## config.mk

```make
export PLATFORM = ihp-sg13g2
export DESIGN_NAME = sync_ram_bank
export DESIGN_NICKNAME = d
export VERILOG_FILES = /design/src/rtl/mem_pkg.sv /design/src/rtl/mem_par_chk.sv /design/src/rtl/sync_ram_bank.sv
export SDC_FILE = /design/constraint.sdc
export NUM_CORES = 1
export LEC_CHECK = 0
export BUFFER_PORTS_ARGS = -buffer_cell sg13g2_buf_2
export CELL_PAD_IN_SITES_DETAIL_PLACEMENT = 0
export CELL_PAD_IN_SITES_GLOBAL_PLACEMENT = 1
export CORE_MARGIN = 24
export CORE_UTILIZATION = 48
export DETAILED_ROUTE_END_ITERATION = 12
export GPL_ROUTABILITY_DRIVEN = 1
export GPL_TIMING_DRIVEN = 0
export PLACE_DENSITY_LB_ADDON = 0.1
export SYNTH_ARGS = -nofsm -noshare
export SYNTH_HDL_FRONTEND = slang
export SYNTH_SLANG_ARGS = --single-unit
export TNS_END_PERCENT = 50
```

## constraint.sdc

```tcl
create_clock -name clk -period 1.32 [get_ports clk]
set_input_delay 0.264 -clock clk [delete_from_list [all_inputs] [get_ports clk]]
set_output_delay 0.264 -clock clk [all_outputs]
set_load 0.01 [all_outputs]
```

## src/rtl/mem_pkg.sv

```systemverilog
// rtl/mem_pkg.sv - shared state enum and byte helpers for sync_ram_bank
package mem_pkg;

  typedef enum logic {
    INIT  = 1'b0,
    READY = 1'b1
  } mem_state_e;

  // Widest word be_merge can handle; callers zero-extend and truncate around it.
  localparam int MEM_MAX_W = 1024;

  function automatic logic byte_parity(input logic [7:0] b);
    return ^b;
  endfunction

  function automatic logic [MEM_MAX_W-1:0] be_merge(
    input logic [MEM_MAX_W-1:0]   old_w,
    input logic [MEM_MAX_W-1:0]   new_w,
    input logic [MEM_MAX_W/8-1:0] be
  );
    logic [MEM_MAX_W-1:0] r;
    r = old_w;
    for (int i = 0; i < MEM_MAX_W/8; i++) begin
      if (be[i]) r[8*i +: 8] = new_w[8*i +: 8];
    end
    return r;
  endfunction

endpackage

```

## src/rtl/mem_par_chk.sv

```systemverilog
// rtl/mem_par_chk.sv - combinational per-byte even-parity check over masked bytes
module mem_par_chk
  import mem_pkg::*;
#(
  parameter int BE_W = 1
) (
  input  logic [8*BE_W-1:0] data,
  input  logic [BE_W-1:0]   par,
  input  logic [BE_W-1:0]   mask,
  output logic              err
);

  always_comb begin
    err = 1'b0;
    for (int i = 0; i < BE_W; i++) begin
      if (mask[i] && (byte_parity(data[8*i +: 8]) != par[i])) err = 1'b1;
    end
  end

endmodule

```

## src/rtl/sync_ram_bank.sv

```systemverilog
// rtl/sync_ram_bank.sv - byte-enabled RAM with registered read and init sweep
// Optional per-byte parity storage and checking enabled by defining PARITY_EN.
module sync_ram_bank
  import mem_pkg::*;
#(
  parameter int                DATA_W   = 8,
  parameter int                DEPTH    = 4,
  parameter logic [DATA_W-1:0] INIT_VAL = '0
) (
  input  logic                        clk,
  input  logic                        rst,
  input  logic                        wr_en,
  input  logic [$clog2(DEPTH)-1:0]    wr_addr,
  input  logic [DATA_W-1:0]           w_data,
  input  logic [DATA_W/8-1:0]         wr_be,
  input  logic                        rd_en,
  input  logic [$clog2(DEPTH)-1:0]    rd_addr,
  output logic [DATA_W-1:0]           r_data,
  output logic                        r_valid,
  output logic                        busy,
  output logic                        addr_err,
  output logic                        par_err
);

  localparam int ADDR_W = $clog2(DEPTH);
  localparam int BE_W   = DATA_W / 8;
  localparam logic [ADDR_W:0] DEPTH_L = (ADDR_W+1)'(DEPTH);
  localparam logic [ADDR_W:0] LAST_L  = (ADDR_W+1)'(DEPTH - 1);

  mem_state_e        state, next_state;
  logic [ADDR_W-1:0] ptr;
  logic [DATA_W-1:0] mem [DEPTH];

  logic              init_last;
  logic              wr_in_range, rd_in_range;
  logic              wr_ok, rd_ok;
  logic              mem_we;
  logic [ADDR_W-1:0] mem_addr;
  logic [DATA_W-1:0] mem_wdata;
  logic [BE_W-1:0]   mem_be;
  logic [BE_W-1:0]   bypass_be;
  logic [ADDR_W-1:0] rd_idx;
  logic [DATA_W-1:0] rd_raw;
  logic [DATA_W-1:0] rd_word;

  assign init_last   = ({1'b0, ptr} == LAST_L);
  assign wr_in_range = ({1'b0, wr_addr} < DEPTH_L);
  assign rd_in_range = ({1'b0, rd_addr} < DEPTH_L);
  assign wr_ok       = (state == READY) && wr_en && wr_in_range;
  assign rd_ok       = (state == READY) && rd_en;
  assign busy        = (state == INIT);

  // Write-first bypass: bytes written this cycle to the read address come from w_data.
  assign bypass_be = (wr_ok && (wr_addr == rd_addr)) ? wr_be : '0;
  assign rd_idx    = rd_in_range ? rd_addr : '0;
  assign rd_raw    = mem[rd_idx];
  assign rd_word   = DATA_W'(be_merge(MEM_MAX_W'(rd_raw), MEM_MAX_W'(w_data),
                                      (MEM_MAX_W/8)'(bypass_be)));

  always_ff @(posedge clk or posedge rst) begin
    if (rst) state <= INIT;
    else     state <= next_state;
  end

  always_comb begin
    next_state = state;
    mem_we     = 1'b0;
    mem_addr   = '0;
    mem_wdata  = '0;
    mem_be     = '0;
    if (state == INIT) begin
      mem_we    = 1'b1;
      mem_addr  = ptr;
      mem_wdata = INIT_VAL;
      mem_be    = '1;
      if (init_last) next_state = READY;
    end else if (wr_ok) begin
      mem_we    = 1'b1;
      mem_addr  = wr_addr;
      mem_wdata = w_data;
      mem_be    = wr_be;
    end
  end

  // Array is never reset; writes are held off while rst is asserted.
  always_ff @(posedge clk) begin
    if (mem_we && !rst) begin
      for (int i = 0; i < BE_W; i++) begin
        if (mem_be[i]) mem[mem_addr][8*i +: 8] <= mem_wdata[8*i +: 8];
      end
    end
  end

  always_ff @(posedge clk or posedge rst) begin
    if (rst) begin
      ptr      <= '0;
      r_data   <= '0;
      r_valid  <= 1'b0;
      addr_err <= 1'b0;
    end else begin
      if (state == INIT) ptr <= init_last ? '0 : ptr + ADDR_W'(1);
      r_valid  <= rd_ok;
      if (rd_ok) r_data <= rd_in_range ? rd_word : '0;
      addr_err <= (state == READY) &&
                  ((wr_en && !wr_in_range) || (rd_en && !rd_in_range));
    end
  end

`ifdef PARITY_EN
  logic [BE_W-1:0] par_mem [DEPTH];
  logic [BE_W-1:0] wr_par;
  logic [BE_W-1:0] rd_par;
  logic            chk_err;
  logic            par_err_q;

  always_comb begin
    wr_par = '0;
    for (int i = 0; i < BE_W; i++) wr_par[i] = byte_parity(mem_wdata[8*i +: 8]);
  end

  always_ff @(posedge clk) begin
    if (mem_we && !rst) begin
      for (int i = 0; i < BE_W; i++) begin
        if (mem_be[i]) par_mem[mem_addr][i] <= wr_par[i];
      end
    end
  end

  assign rd_par = par_mem[rd_idx];

  mem_par_chk #(
    .BE_W (BE_W)
  ) u_par_chk (
    .data (rd_raw),
    .par  (rd_par),
    .mask (~bypass_be),
    .err  (chk_err)
  );

  always_ff @(posedge clk or posedge rst) begin
    if (rst) par_err_q <= 1'b0;
    else     par_err_q <= rd_ok && rd_in_range && chk_err;
  end

  assign par_err = par_err_q;
`else
  assign par_err = 1'b0;
`endif

endmodule

```

Yosys cells after proc, flatten, opt, wreduce, memory -nomap -nowiden

Memory sizes are Yosys's and may differ from the RTL's.
Index checks and enable logic that the tools add are counted.
W data, S select, Z words.

Logic and storage cells: 30
Output and inout port bits: 12
Input port bits: 17
Memories: 1
Bits in registers: 12
Memory bits (writable): 32

Bitwise logic cells: 1
$add $sub $neg: 1
Multiplexer cells: 16
Equality and inequality tests: 2
Reduce and logical (&&, ||, !) cells: 5

Memory list:

| name | words | width | rd ports | clocked after memory_dff | write ports | line                | source |
|---|---|---|---|---|---|---|---|
| mem  | 4     | 8     | 1        | 0                        | 1           | sync_ram_bank.sv:32 | `logic [DATA_W-1:0] mem [DEPTH];` |

Operators by type and width:

| kind                  | count |
|---|---|
| $mux W8               | 3 |
| $mux W1               | 10 |
| $mux W2               | 3 |
| $logic_and A1 B1 Y1   | 4 |
| $add A2 B1 Y2 const B | 1 |
| $eq A2 B2 Y1          | 1 |
| $eq A2 B2 Y1 const B  | 1 |
| $logic_not A1 Y1      | 1 |
| $not A1 Y1            | 1 |

Logic depth before layout (Yosys ltp)

Gate-level depths: netlist of the first run.

Depth in word-level cells: 6
Gate-level depth with buffers: 7
Depth with buffers taken out: 4

Worst setup path before layout of the first run

OpenSTA, ideal clock, no wires.

Path kind: in2reg
From: input wr_addr[1]
To: memory mem[1][0]
Arrival: 0.944 ns
Setup slack: 0.254 ns
Library setup time: 0.122 ns
Stages: 4
Cell sequence: nand3b_1 mux2_1 nor3_2 mux2_1

Cells in the longest elaborated chain, start to end: 2

RTL lines:

| element         | line                | source |
|---|---|---|
| start, declared | sync_ram_bank.sv:13 | `input logic [$clog2(DEPTH)-1:0] wr_addr,` |
| $mux W2         | sync_ram_bank.sv:77 | `end else if (wr_ok) begin` |
| $mux W2         | sync_ram_bank.sv:71 | `if (state == INIT) begin` |
| end, declared   | sync_ram_bank.sv:32 |  |

Every way passes these cells.

Worst setup path after layout of the first run

From: register state
To: register r_data[3]

Cells in the longest elaborated chain, start to end: 4
Elaborated cells on any way between the ends: 5
Classes of those cells: mux: 2; reduce/logical: 3

RTL lines:

| element                | line                 | source |
|---|---|---|
| start, declared        | sync_ram_bank.sv:30  | `mem_state_e state, next_state;` |
| start signal, assigned | sync_ram_bank.sv:62  | `else state <= next_state;` |
| $logic_and A1 B1 Y1    | sync_ram_bank.sv:49  | `assign wr_ok = (state == READY) && wr_en && wr_in_range;` |
| $logic_and A1 B1 Y1    | sync_ram_bank.sv:54  | `assign bypass_be = (wr_ok && (wr_addr == rd_addr)) ? wr_be : '0;` |
| $mux W1                | sync_ram_bank.sv:54  |  |
| $mux W8                | mem_pkg.sv:24        | `if (be[i]) r[8*i +: 8] = new_w[8*i +: 8];` |
| end signal, assigned   | sync_ram_bank.sv:103 | `if (rd_ok) r_data <= rd_in_range ? rd_word : '0;` |
| end, declared          | sync_ram_bank.sv:18  | `output logic [DATA_W-1:0] r_data,` |

Several ways; a longest one is shown, not always the timed one.
A chain may end at the register's enable or synchronous reset.

==> flow_summary.ini, run 1 <==
[final_layout]
final_layout_size_suffix_gt1_frac = 0.207
num_antenna_cells = 0
design.final.nets = 252
finalCoreUtilization = 0.616
n_fill_cell = 367
flow.area_growth_from_synthesis_pct = 20.4

[floorplanning]
fp.coreArea_um2 = 7340
die-width_um = 136
initial_core_util = 0.512
nWellTaps = 0
vertical_die_dimension_um = 136
floorplan.io_pins = 29
placementRows = 22
die-area_um2 = 18600

[route]
wl_per_cell_um = 28.6
post_route_wl_um = 6790
dr_vias = 1383
first_pass_iters = 4
route.antenna.remaining_nets = 0
drt-vias-per-instance = 5.84
dr.first_iter.drc_count = 74
route.detailed.drc = 0

[setup_path]
timing.critical_path.max_delay_family = buffers and inverters
worstPathRequired_ps = 1420
worst_setup_path_start_kind = flop
worst-path-buf-inv = 5
setup.worst_path.end_class = flop
critPathSlowestCell = dfrbpq_1
criticalPathCategory = flop to flop
worst_path_most_repeated_cell = buf_8
data_arrival_at_the_endpoint_of_the_critical_path_ps = 1330
cp_max_fo = 8
crit_chain = buf_8 > buf_16 > and2_2 > buf_2 > buf_4 > and4_1 > buf_8 > a21oi_1 > a22oi_1
critical-path-max-stage-delay_ps = 200

[timing]
finalCritPeriodShare = 0.937
final-setup-viol-count = 0
slew_violations = 0
timing.final.hold_violations = 0
maxClockFrequency_mhz = 809
final.setup_skew_ps = 2.62
fanout_violations = 0
tightestPinTransition_ps = 294
slew_headroom = 0.883
fin_crit_ps = 1240
grt_setup_unrepaired = false

[global_route]
number_of_antenna_violations_at_the_first_check_in_global_routing = 0
number_of_global_route_vias_before_repair = 1491
grt_pass1_wl_um = 10300
globalRoute.totalOverflow = 0
grt_usage = 0.0526
pin_count_of_the_biggest_net_entering_global_routing = 9

[placed_design]
portBuffers = 24
finalWeightedCongestion = 0.483
hpwl_um = 4950

[clock_tree]
clock_tree_from_tritoncts = done
cts-buffers-inserted = 9
htree_levels = 3
clk_latency_ps = 220
clock_tree.root_cell = buf_4
clock_sink_count = 44
clockBufferDepth = 2
worst_setup_hold_path_clk_slew_ps = 40
ctsHoldBuffers = 0

[power]
irDropWorstVdd_mv = 7.30
leakagePower_nw = 202
total_power_mw = 2.95
power.density_nw_per_um2 = 651

[yosys]
post_synth_mux_area_share = 0.240
synth-compound-area-share = 0.0540
ys_seq_area_frac = 0.574
synth-simple-area-share = 0.0715
postSynthAreaPerCell_um2 = 23.6
syn_inst = 159
yosysWarnings = 1
xor_xnor_share_of_the_synthesized_area = 0.0155
synth_area_um2 = 3760
main_combinational_cell_family_by_area_after_synthesis = multiplexers
yosys_register_bits = 44
yosysUniqueCellTypes = 24

[job]
maxCapViolCount = 0

[run_status]
status = finished clean

[worst_hold_path]
hp-class = input port to flop
==> stage by stage <==
step | hold WS (ps) | std cells | setup slack (ps) | TNS (ps) | area [um^2]
6_report | 254 | 237 | 83.7 | 0 | 4520
5_1_grt | 240 | 237 | 10.2 | 0 | 4520
4_1_cts | 242 | 236 | -36.4 | -273 | 4490
3_5_place_dp | 277 | 222 | -220 | -3770 | 4260
3_3_place_gp | 272 | 215 | -56.5 | -703 | 4210
2_1_floorplan | 259 | 191 | 254 | 0 | 3990
==> sequential cells by signal, summed over array words and instances (netlist names) <==
signal / count
r_valid: 1
mem: 32
ptr: 2
state: 1
r_data: 8
==> worst register-to-register path, delay by kind of cell, from the launching register on <==
family	cells	stage delay [ps]
AO/OA/AOI/OAI	2	150
buffers and inverters	5	480
flip-flops	1	200
AND/OR/NAND/NOR	2	280
==> worst paths after layout <==
check                      startpoint         to  slack (ps)  depth (start not counted)
max in group asynchronous         rst  r_data[5]         700                          3
min in group asynchronous         rst  r_data[7]         480                          3
max reg2reg                     state  r_data[3]          80                          9
min reg2reg                    ptr[0]     ptr[0]         290                          1
min                         w_data[7]  r_data[7]         250                          3
max                             state  r_data[3]          80                          9
==> power by group <==
group / internal, mW / total, mW / switching (mW)
clock network: 0.259 / 0.547 / 0.287
logic: 0.183 / 0.313 / 0.130
registers: 2.03 / 2.09 / 0.0592
==> repair_timing <==
| item | CTS | global route |
|---|---|---|
| resized for setup | 8 | 3 |
| setup endpoints to repair | 24 | 16 |
| pin swaps | 2 | 2 |
| setup buffers | 1 | 1 |
==> routing by layer <==
metal | vias up | track usage | routed length [um]
Metal2 | 631 | 0.135 | 3700
Metal3 | 21 | 0.0813 | 2990
Metal5 | - | 0 | 0
Metal1 | 731 | - | -
Metal4 | 0 | 0 | 102
==> placed cells by master (no fill, tap or decap), types with 2 or more instances in the layout <==
cell / n
a21o_1: 2
a21oi_1: 10
a22oi_1: 8
and2_1: 8
buf_1: 7
buf_2: 28
buf_4: 11
buf_8: 4
dfrbpq_1: 44
inv_1: 15
mux2_1: 33
mux4_1: 8
nand2_1: 9
nand2_2: 2
nand4_1: 2
nor3_2: 2
tiehi: 32
tielo: 2
xnor2_1: 3
==> synth_stat cells <==
| cell | instances | area share |
|---|---|---|
| mux2_1 | 33 | 0.16 |
| and4_1 | 1 | 0.0039 |
| nand2_2 | 2 | 0.0058 |
| mux4_1 | 8 | 0.081 |
| nand3b_1 | 1 | 0.0034 |
| nor2b_1 | 1 | 0.0024 |
| tiehi | 1 | 0.0019 |
| buf_4 | 1 | 0.0039 |
| buf_2 | 3 | 0.0072 |
| nor3_2 | 2 | 0.0087 |
| buf_1 | 4 | 0.0077 |
| dfrbpq_1 | 44 | 0.57 |
| a21o_1 | 2 | 0.0068 |
| xor2_1 | 1 | 0.0039 |
| a21oi_1 | 10 | 0.024 |
| a22oi_1 | 8 | 0.023 |
| buf_8 | 1 | 0.0063 |
| xnor2_1 | 3 | 0.012 |
| and2_1 | 9 | 0.022 |
| nand2_1 | 9 | 0.017 |
| tielo | 1 | 0.0019 |
| inv_1 | 11 | 0.016 |
| nand2b_1 | 1 | 0.0024 |
| nand4_1 | 2 | 0.0058 |
==> layout make-up <==
type | count | area (um^2) | area share
sequential | 44 | 2160 | 0.477
multi-input combinational | 93 | 1440 | 0.317
timing repair buffer | 33 | 363 | 0.0802
tie | 34 | 247 | 0.0546
clock buffer | 9 | 131 | 0.0289
buffer | 9 | 111 | 0.0245
inverter | 11 | 59.9 | 0.0132
clock inverter | 4 | 21.8 | 0.00481
==> cells by family after synthesis <==
| logic type | after synthesis |
|---|---|
| DFF | 44 |
| xor gates and xnor gates | 4 |
| AOI/OAI and AO/OA | 20 |
| muxes | 41 |
| and+or+nand+nor | 28 |
| other | 2 |
| buffers and inverters | 20 |
No activity file was read; power rests on OpenSTA's default activity.
==> run 2: changes to the inputs <==
CORE_MARGIN = not set   (was 24)
==> flow_summary.ini, run 2 (synthesis gave the netlist of run 1 again) <==
[run_status]
status = finished clean

[worst_hold_path]
min_from = w_data[1]
hp-class = input port to flop

[setup_path]
worst_setup_path_start_kind = flop
cp_max_fo = 8
criticalPathCategory = flop to flop
timing.critical_path.max_delay_family = buffers and inverters
worst-path-buf-inv = 5
setup.worst_path.end_class = flop
data_arrival_at_the_endpoint_of_the_critical_path_ps = 1320
critical-path-max-stage-delay_ps = 200
worstPathRequired_ps = 1420
crit_chain = buf_8 > buf_4 > and2_2 > buf_4 > buf_8 > and4_1 > buf_8 > a21oi_1 > a22oi_1
cp-startpoint = state
critPathSlowestCell = dfrbpq_1
worstReg2RegStart = state
worst_path_most_repeated_cell = buf_8

[final_layout]
final_layout_size_suffix_gt1_frac = 0.211
reg.largest.list = mem (32), r_data (8), ptr (2)
n_fill_cell = 398
layout_commonest_cell = dfrbpq_1
layout_common_cells = dfrbpq_1 (44), mux2_1 (33), tiehi (32)
multi_input_comb_area_um2 = 1440
finalCoreUtilization = 0.591
design.final.nets = 252
largest_register_ff_count = 32
flow.area_growth_from_synthesis_pct = 20.0
registers.top_by_ff_count = mem
finalInstanceArea_um2 = 4510
num_antenna_cells = 0
layout.area.seq_um2 = 2160

[timing]
maxClockFrequency_mhz = 822
slew_violations = 0
fin_tns_setup_ps = 0
timing.final.hold_violations = 0
grt_setup_unrepaired = false
slew_headroom = 0.883
final-setup-viol-count = 0
finalCritPeriodShare = 0.922
fanout_violations = 0
tightestPinTransition_ps = 294
fin_crit_ps = 1220
final.setup_skew_ps = 4.06

[job]
maxCapViolCount = 0

[clock_tree]
clk_latency_ps = 230
clock_tree_from_tritoncts = done
clock_sink_count = 44
clockBufferDepth = 2
clock_tree.root_cell = buf_4
cts-buffers-inserted = 9
worst_setup_hold_path_clk_slew_ps = 50
htree_levels = 3

[floorplanning]
fp.coreArea_um2 = 7640
vertical_die_dimension_um = 123
nWellTaps = 0
placementRows = 23
die-area_um2 = 15200
floorplan.io_pins = 29
initial_core_util = 0.492
die-width_um = 123

[power]
total_power_mw = 2.96
power.density_nw_per_um2 = 657
leakagePower_nw = 221
irDropWorstVdd_mv = 5.21

[global_route]
pin_count_of_the_biggest_net_entering_global_routing = 9
grt_usage = 0.0636
number_of_global_route_vias_before_repair = 1473
globalRoute.totalOverflow = 0
grt_pass1_wl_um = 10300
number_of_antenna_violations_at_the_first_check_in_global_routing = 0

[route]
route.antenna.remaining_nets = 0
wl_per_cell_um = 28.7
drt-vias-per-instance = 5.78
dr_vias = 1370
route.detailed.drc = 0
first_pass_iters = 4
dr.first_iter.drc_count = 68
post_route_wl_um = 6800

[placed_design]
finalWeightedCongestion = 0.482
portBuffers = 24
hpwl_um = 4860
placed_area_um2 = 4260
run 2: cell count changes in the layout (fill, tap and decap cells not counted):
cell / delta
buf_16: -1
buf_2: -1
buf_4: +1
buf_8: +1
nand2_1: -1
nand2_2: +1
run 2: layout make-up:
class                   count  area share
inverters                  11      0.0133
repair buffers             33      0.0756
clock buffers               9      0.0290
multi-input cells          93       0.319
clock inverters             4     0.00483
flip-flops and latches     44       0.478
plain buffers               9      0.0257
tie cells                  34      0.0547
run 2: report_power, final:
group / internal [mW] / switching, mW
clock network: 0.260 / 0.305
logic: 0.185 / 0.133
registers: 2.03 / 0.0568
total: 2.47 / 0.494
run 2: worst paths after layout:
| check | to | slack, ps | cells after the start |
|---|---|---|---|
| max in group asynchronous | r_data[3] | 730 | 3 |
| hold / removal | r_data[1] | 250 | 3 |
| setup reg to reg | r_data[0] | 100 | 9 |
| hold reg to reg | ptr[0] | 290 | 1 |
| setup / recovery | r_data[0] | 100 | 9 |
| min in group asynchronous | r_valid | 440 | 3 |
run 2: per-stage QoR:
| step | hold WS (ps) | cells | worst slack (ps) |
|---|---|---|---|
| 4_1_cts | 234 | 237 | 0.0626 |
| 2_1_floorplan | 259 | 191 | 254 |
| 3_3_place_gp | 272 | 215 | -64.5 |
| 3_5_place_dp | 277 | 222 | -230 |
| 5_1_grt | 240 | 237 | 12.4 |
| 6_report | 246 | 237 | 103 |
run 2: worst register-to-register path, stage by stage, from the launching register on:
cell      delay, ps
dfrbpq_1        200
buf_8            80
buf_4           100
and2_2          120
buf_4           110
buf_8            90
and4_1          170
buf_8           100
a21oi_1          70
a22oi_1          80
run 2: timing repair:
action | CTS | global route
endpoints found under the setup margin | 24 | 8
setup buffers | 2 | 0
hold buffers | 0 | 0
pin swaps | 2 | 0
resized for setup | 4 | 8
run 2: per-layer routing:
layer   share of wire  vias to the layer above  wire (um)  track usage
Metal1              -                      728          -            -
Metal2           0.55                      607       3740        0.165
Metal3           0.43                       35       2890       0.0971
Metal4          0.024                        0        165      0.00153
Metal5              0                        -          0            0
==> run 3: changes to the inputs <==
CORE_UTILIZATION = 43   (was 48)
REMOVE_ABC_BUFFERS = 1   (was not set)
clock period = 1.1 ns   (was 1.32 ns; I/O delays follow)
==> flow_summary.ini, run 3 (synthesis gave the netlist of run 1 again) <==
[run_status]
status = finished clean

[final_layout]
layout_common_cells = dfrbpq_1 (43), mux2_1 (32), tiehi (32)
finalInstanceArea_um2 = 4540
layout_commonest_cell = dfrbpq_1
final_layout_size_suffix_gt1_frac = 0.230
final_cells = 243
n_fill_cell = 455
num_antenna_cells = 0
design.final.nets = 258
reg.largest.list = mem (32), r_data (8), ptr (2)
flow.area_growth_from_synthesis_pct = 20.9
largest_register_ff_count = 32
registers.top_by_ff_count = mem

[timing]
fin_tns_setup_ps = 0
final-setup-viol-count = 0
fin_crit_ps = 1030
slew_headroom = 0.885
slew_violations = 0
grt_setup_unrepaired = false
final.setup_skew_ps = 4.32
post-route-worst-setup-slack_ps = 73.2
tightestPinTransition_ps = 289
finalCritPeriodShare = 0.933
maxClockFrequency_mhz = 974
timing.final.hold_violations = 0
fanout_violations = 0

[floorplanning]
floorplan.io_pins = 29
vertical_die_dimension_um = 128
die-area_um2 = 16500
placementRows = 24
die-width_um = 128
fp.coreArea_um2 = 8450
initial_core_util = 0.445
nWellTaps = 0

[worst_hold_path]
timing.hold.worst_endpoint = r_valid
min_delay_path_depth = 3
hp-class = input port to flop
min_from = rd_en

[power]
irDropWorstVdd_mv = 5.10
netSwitchingFraction = 0.166
power_report.internal_total_mw = 2.96
sequentialPowerShare = 0.703
total_power_mw = 3.55
power_share_of_the_combinational_group = 0.108
leakagePower_nw = 271
power.density_nw_per_um2 = 782
total_switching_power_mw = 0.589
clockPowerShare = 0.189

[global_route]
groute.layer.metal3.usage = 0.0947
globalRoute.totalOverflow = 0
grt_usage = 0.0599
groute.layer.metal4.usage = 0
number_of_global_route_vias_before_repair = 1462
pin_count_of_the_biggest_net_entering_global_routing = 9
use_metal2 = 0.152
number_of_antenna_violations_at_the_first_check_in_global_routing = 0
global_route.peak_usage_layer = Metal2
grt_pass1_wl_um = 10300

[clock_tree]
htree_levels = 3
ctsHoldBuffers = 0
clk_latency_ps = 230
clock_tree.root_cell = buf_4
clock_tree_from_tritoncts = done
clock_sink_count = 44
clockBufferDepth = 2
worst_setup_hold_path_clk_slew_ps = 50
cts-buffers-inserted = 9

[placed_design]
portBuffers = 26
post-place-ws_ps = -668
placed_area_um2 = 4200
dpl.cell_count = 217
finalWeightedCongestion = 0.447
hpwl_um = 4720

[setup_path]
data_arrival_at_the_endpoint_of_the_critical_path_ps = 1140
worstReg2RegStart = state
criticalPathCategory = flop to flop
regToRegSetupSlack_ps = 70
setup.worst_path.end_class = flop
worst_setup_path_start_kind = flop
worstPathRequired_ps = 1210
cp_max_fo = 8
ff_to_ff_end = mem[0][6]
timing.reg2reg.worst_path_depth = 5

[route]
wl_per_cell_um = 28.8
drt-vias-per-instance = 5.81
dr.first_iter.drc_count = 66
route.detailed.drc = 0
route.antenna.remaining_nets = 0
post_route_wl_um = 7000
dr_vias = 1412
first_pass_iters = 4

[job]
maxCapViolCount = 0
## run 3: cell count changes in the layout (fill, tap and decap cells not counted), sizes merged
cell / before / now
buf: 51 / 57
## run 3: how the worst max path moves through the flow
stage,slack [ps],endpoint,from
2_1_floorplan,-80,mem[1][0],state
3_3_place_gp,-480,mem[1][5],state
3_5_place_dp,-670,r_data[2],rd_addr[0]
4_1_cts,-0.4,mem[0][6],state
5_1_grt,9,mem[3][6],state
6_report,70,mem[0][6],state
## run 3: critical path, stage by stage (launching register included)
cell and delay [ps]:
dfrbpq_2 210, buf_2 90, mux2_2 200, nor3_2 110, buf_8 130, mux2_1 170
## run 3: timing repair
item	4_1_cts	5_1_grt
resized for setup	12	4
pin swaps	5	2
gates cloned	0	0
setup buffers	12	3
setup endpoints to repair	40	36
## run 3: metrics by stage
stage	util	hold WS [ps]
global placement	0.489	278
finish	0.538	195
global route	0.538	164
detailed placement	0.497	279
CTS	0.539	174
floorplan	-	259
## run 3: metal layers
| metal | wire length (um) | part of all wire |
|---|---|---|
| Metal2 | 3610 | 0.51 |
| Metal3 | 3120 | 0.45 |
| Metal4 | 276 | 0.039 |
| Metal5 | 0 | 0 |
## run 3: final cells by class
class | instances | area [um^2] | area share
Clock inverter | 4 | 21.8 | 0.00479
Timing Repair Buffer | 48 | 477 | 0.105
Sequential cell | 44 | 2160 | 0.475
Multi-Input combinational cell | 93 | 1450 | 0.319
Inverter | 11 | 59.9 | 0.0132
Tie cell | 34 | 247 | 0.0543
Clock buffer | 9 | 131 | 0.0288
## run 3: power by group through the flow
stage	sequential [mW]	clock, mW	combinational, mW
after CTS	2.50	0.695	0.381
after global routing	2.51	0.756	0.417
after floorplan	2.51	0	0.236
after detailed placement	2.52	0	0.363
after global placement	2.52	0	0.351
final	2.50	0.673	0.382
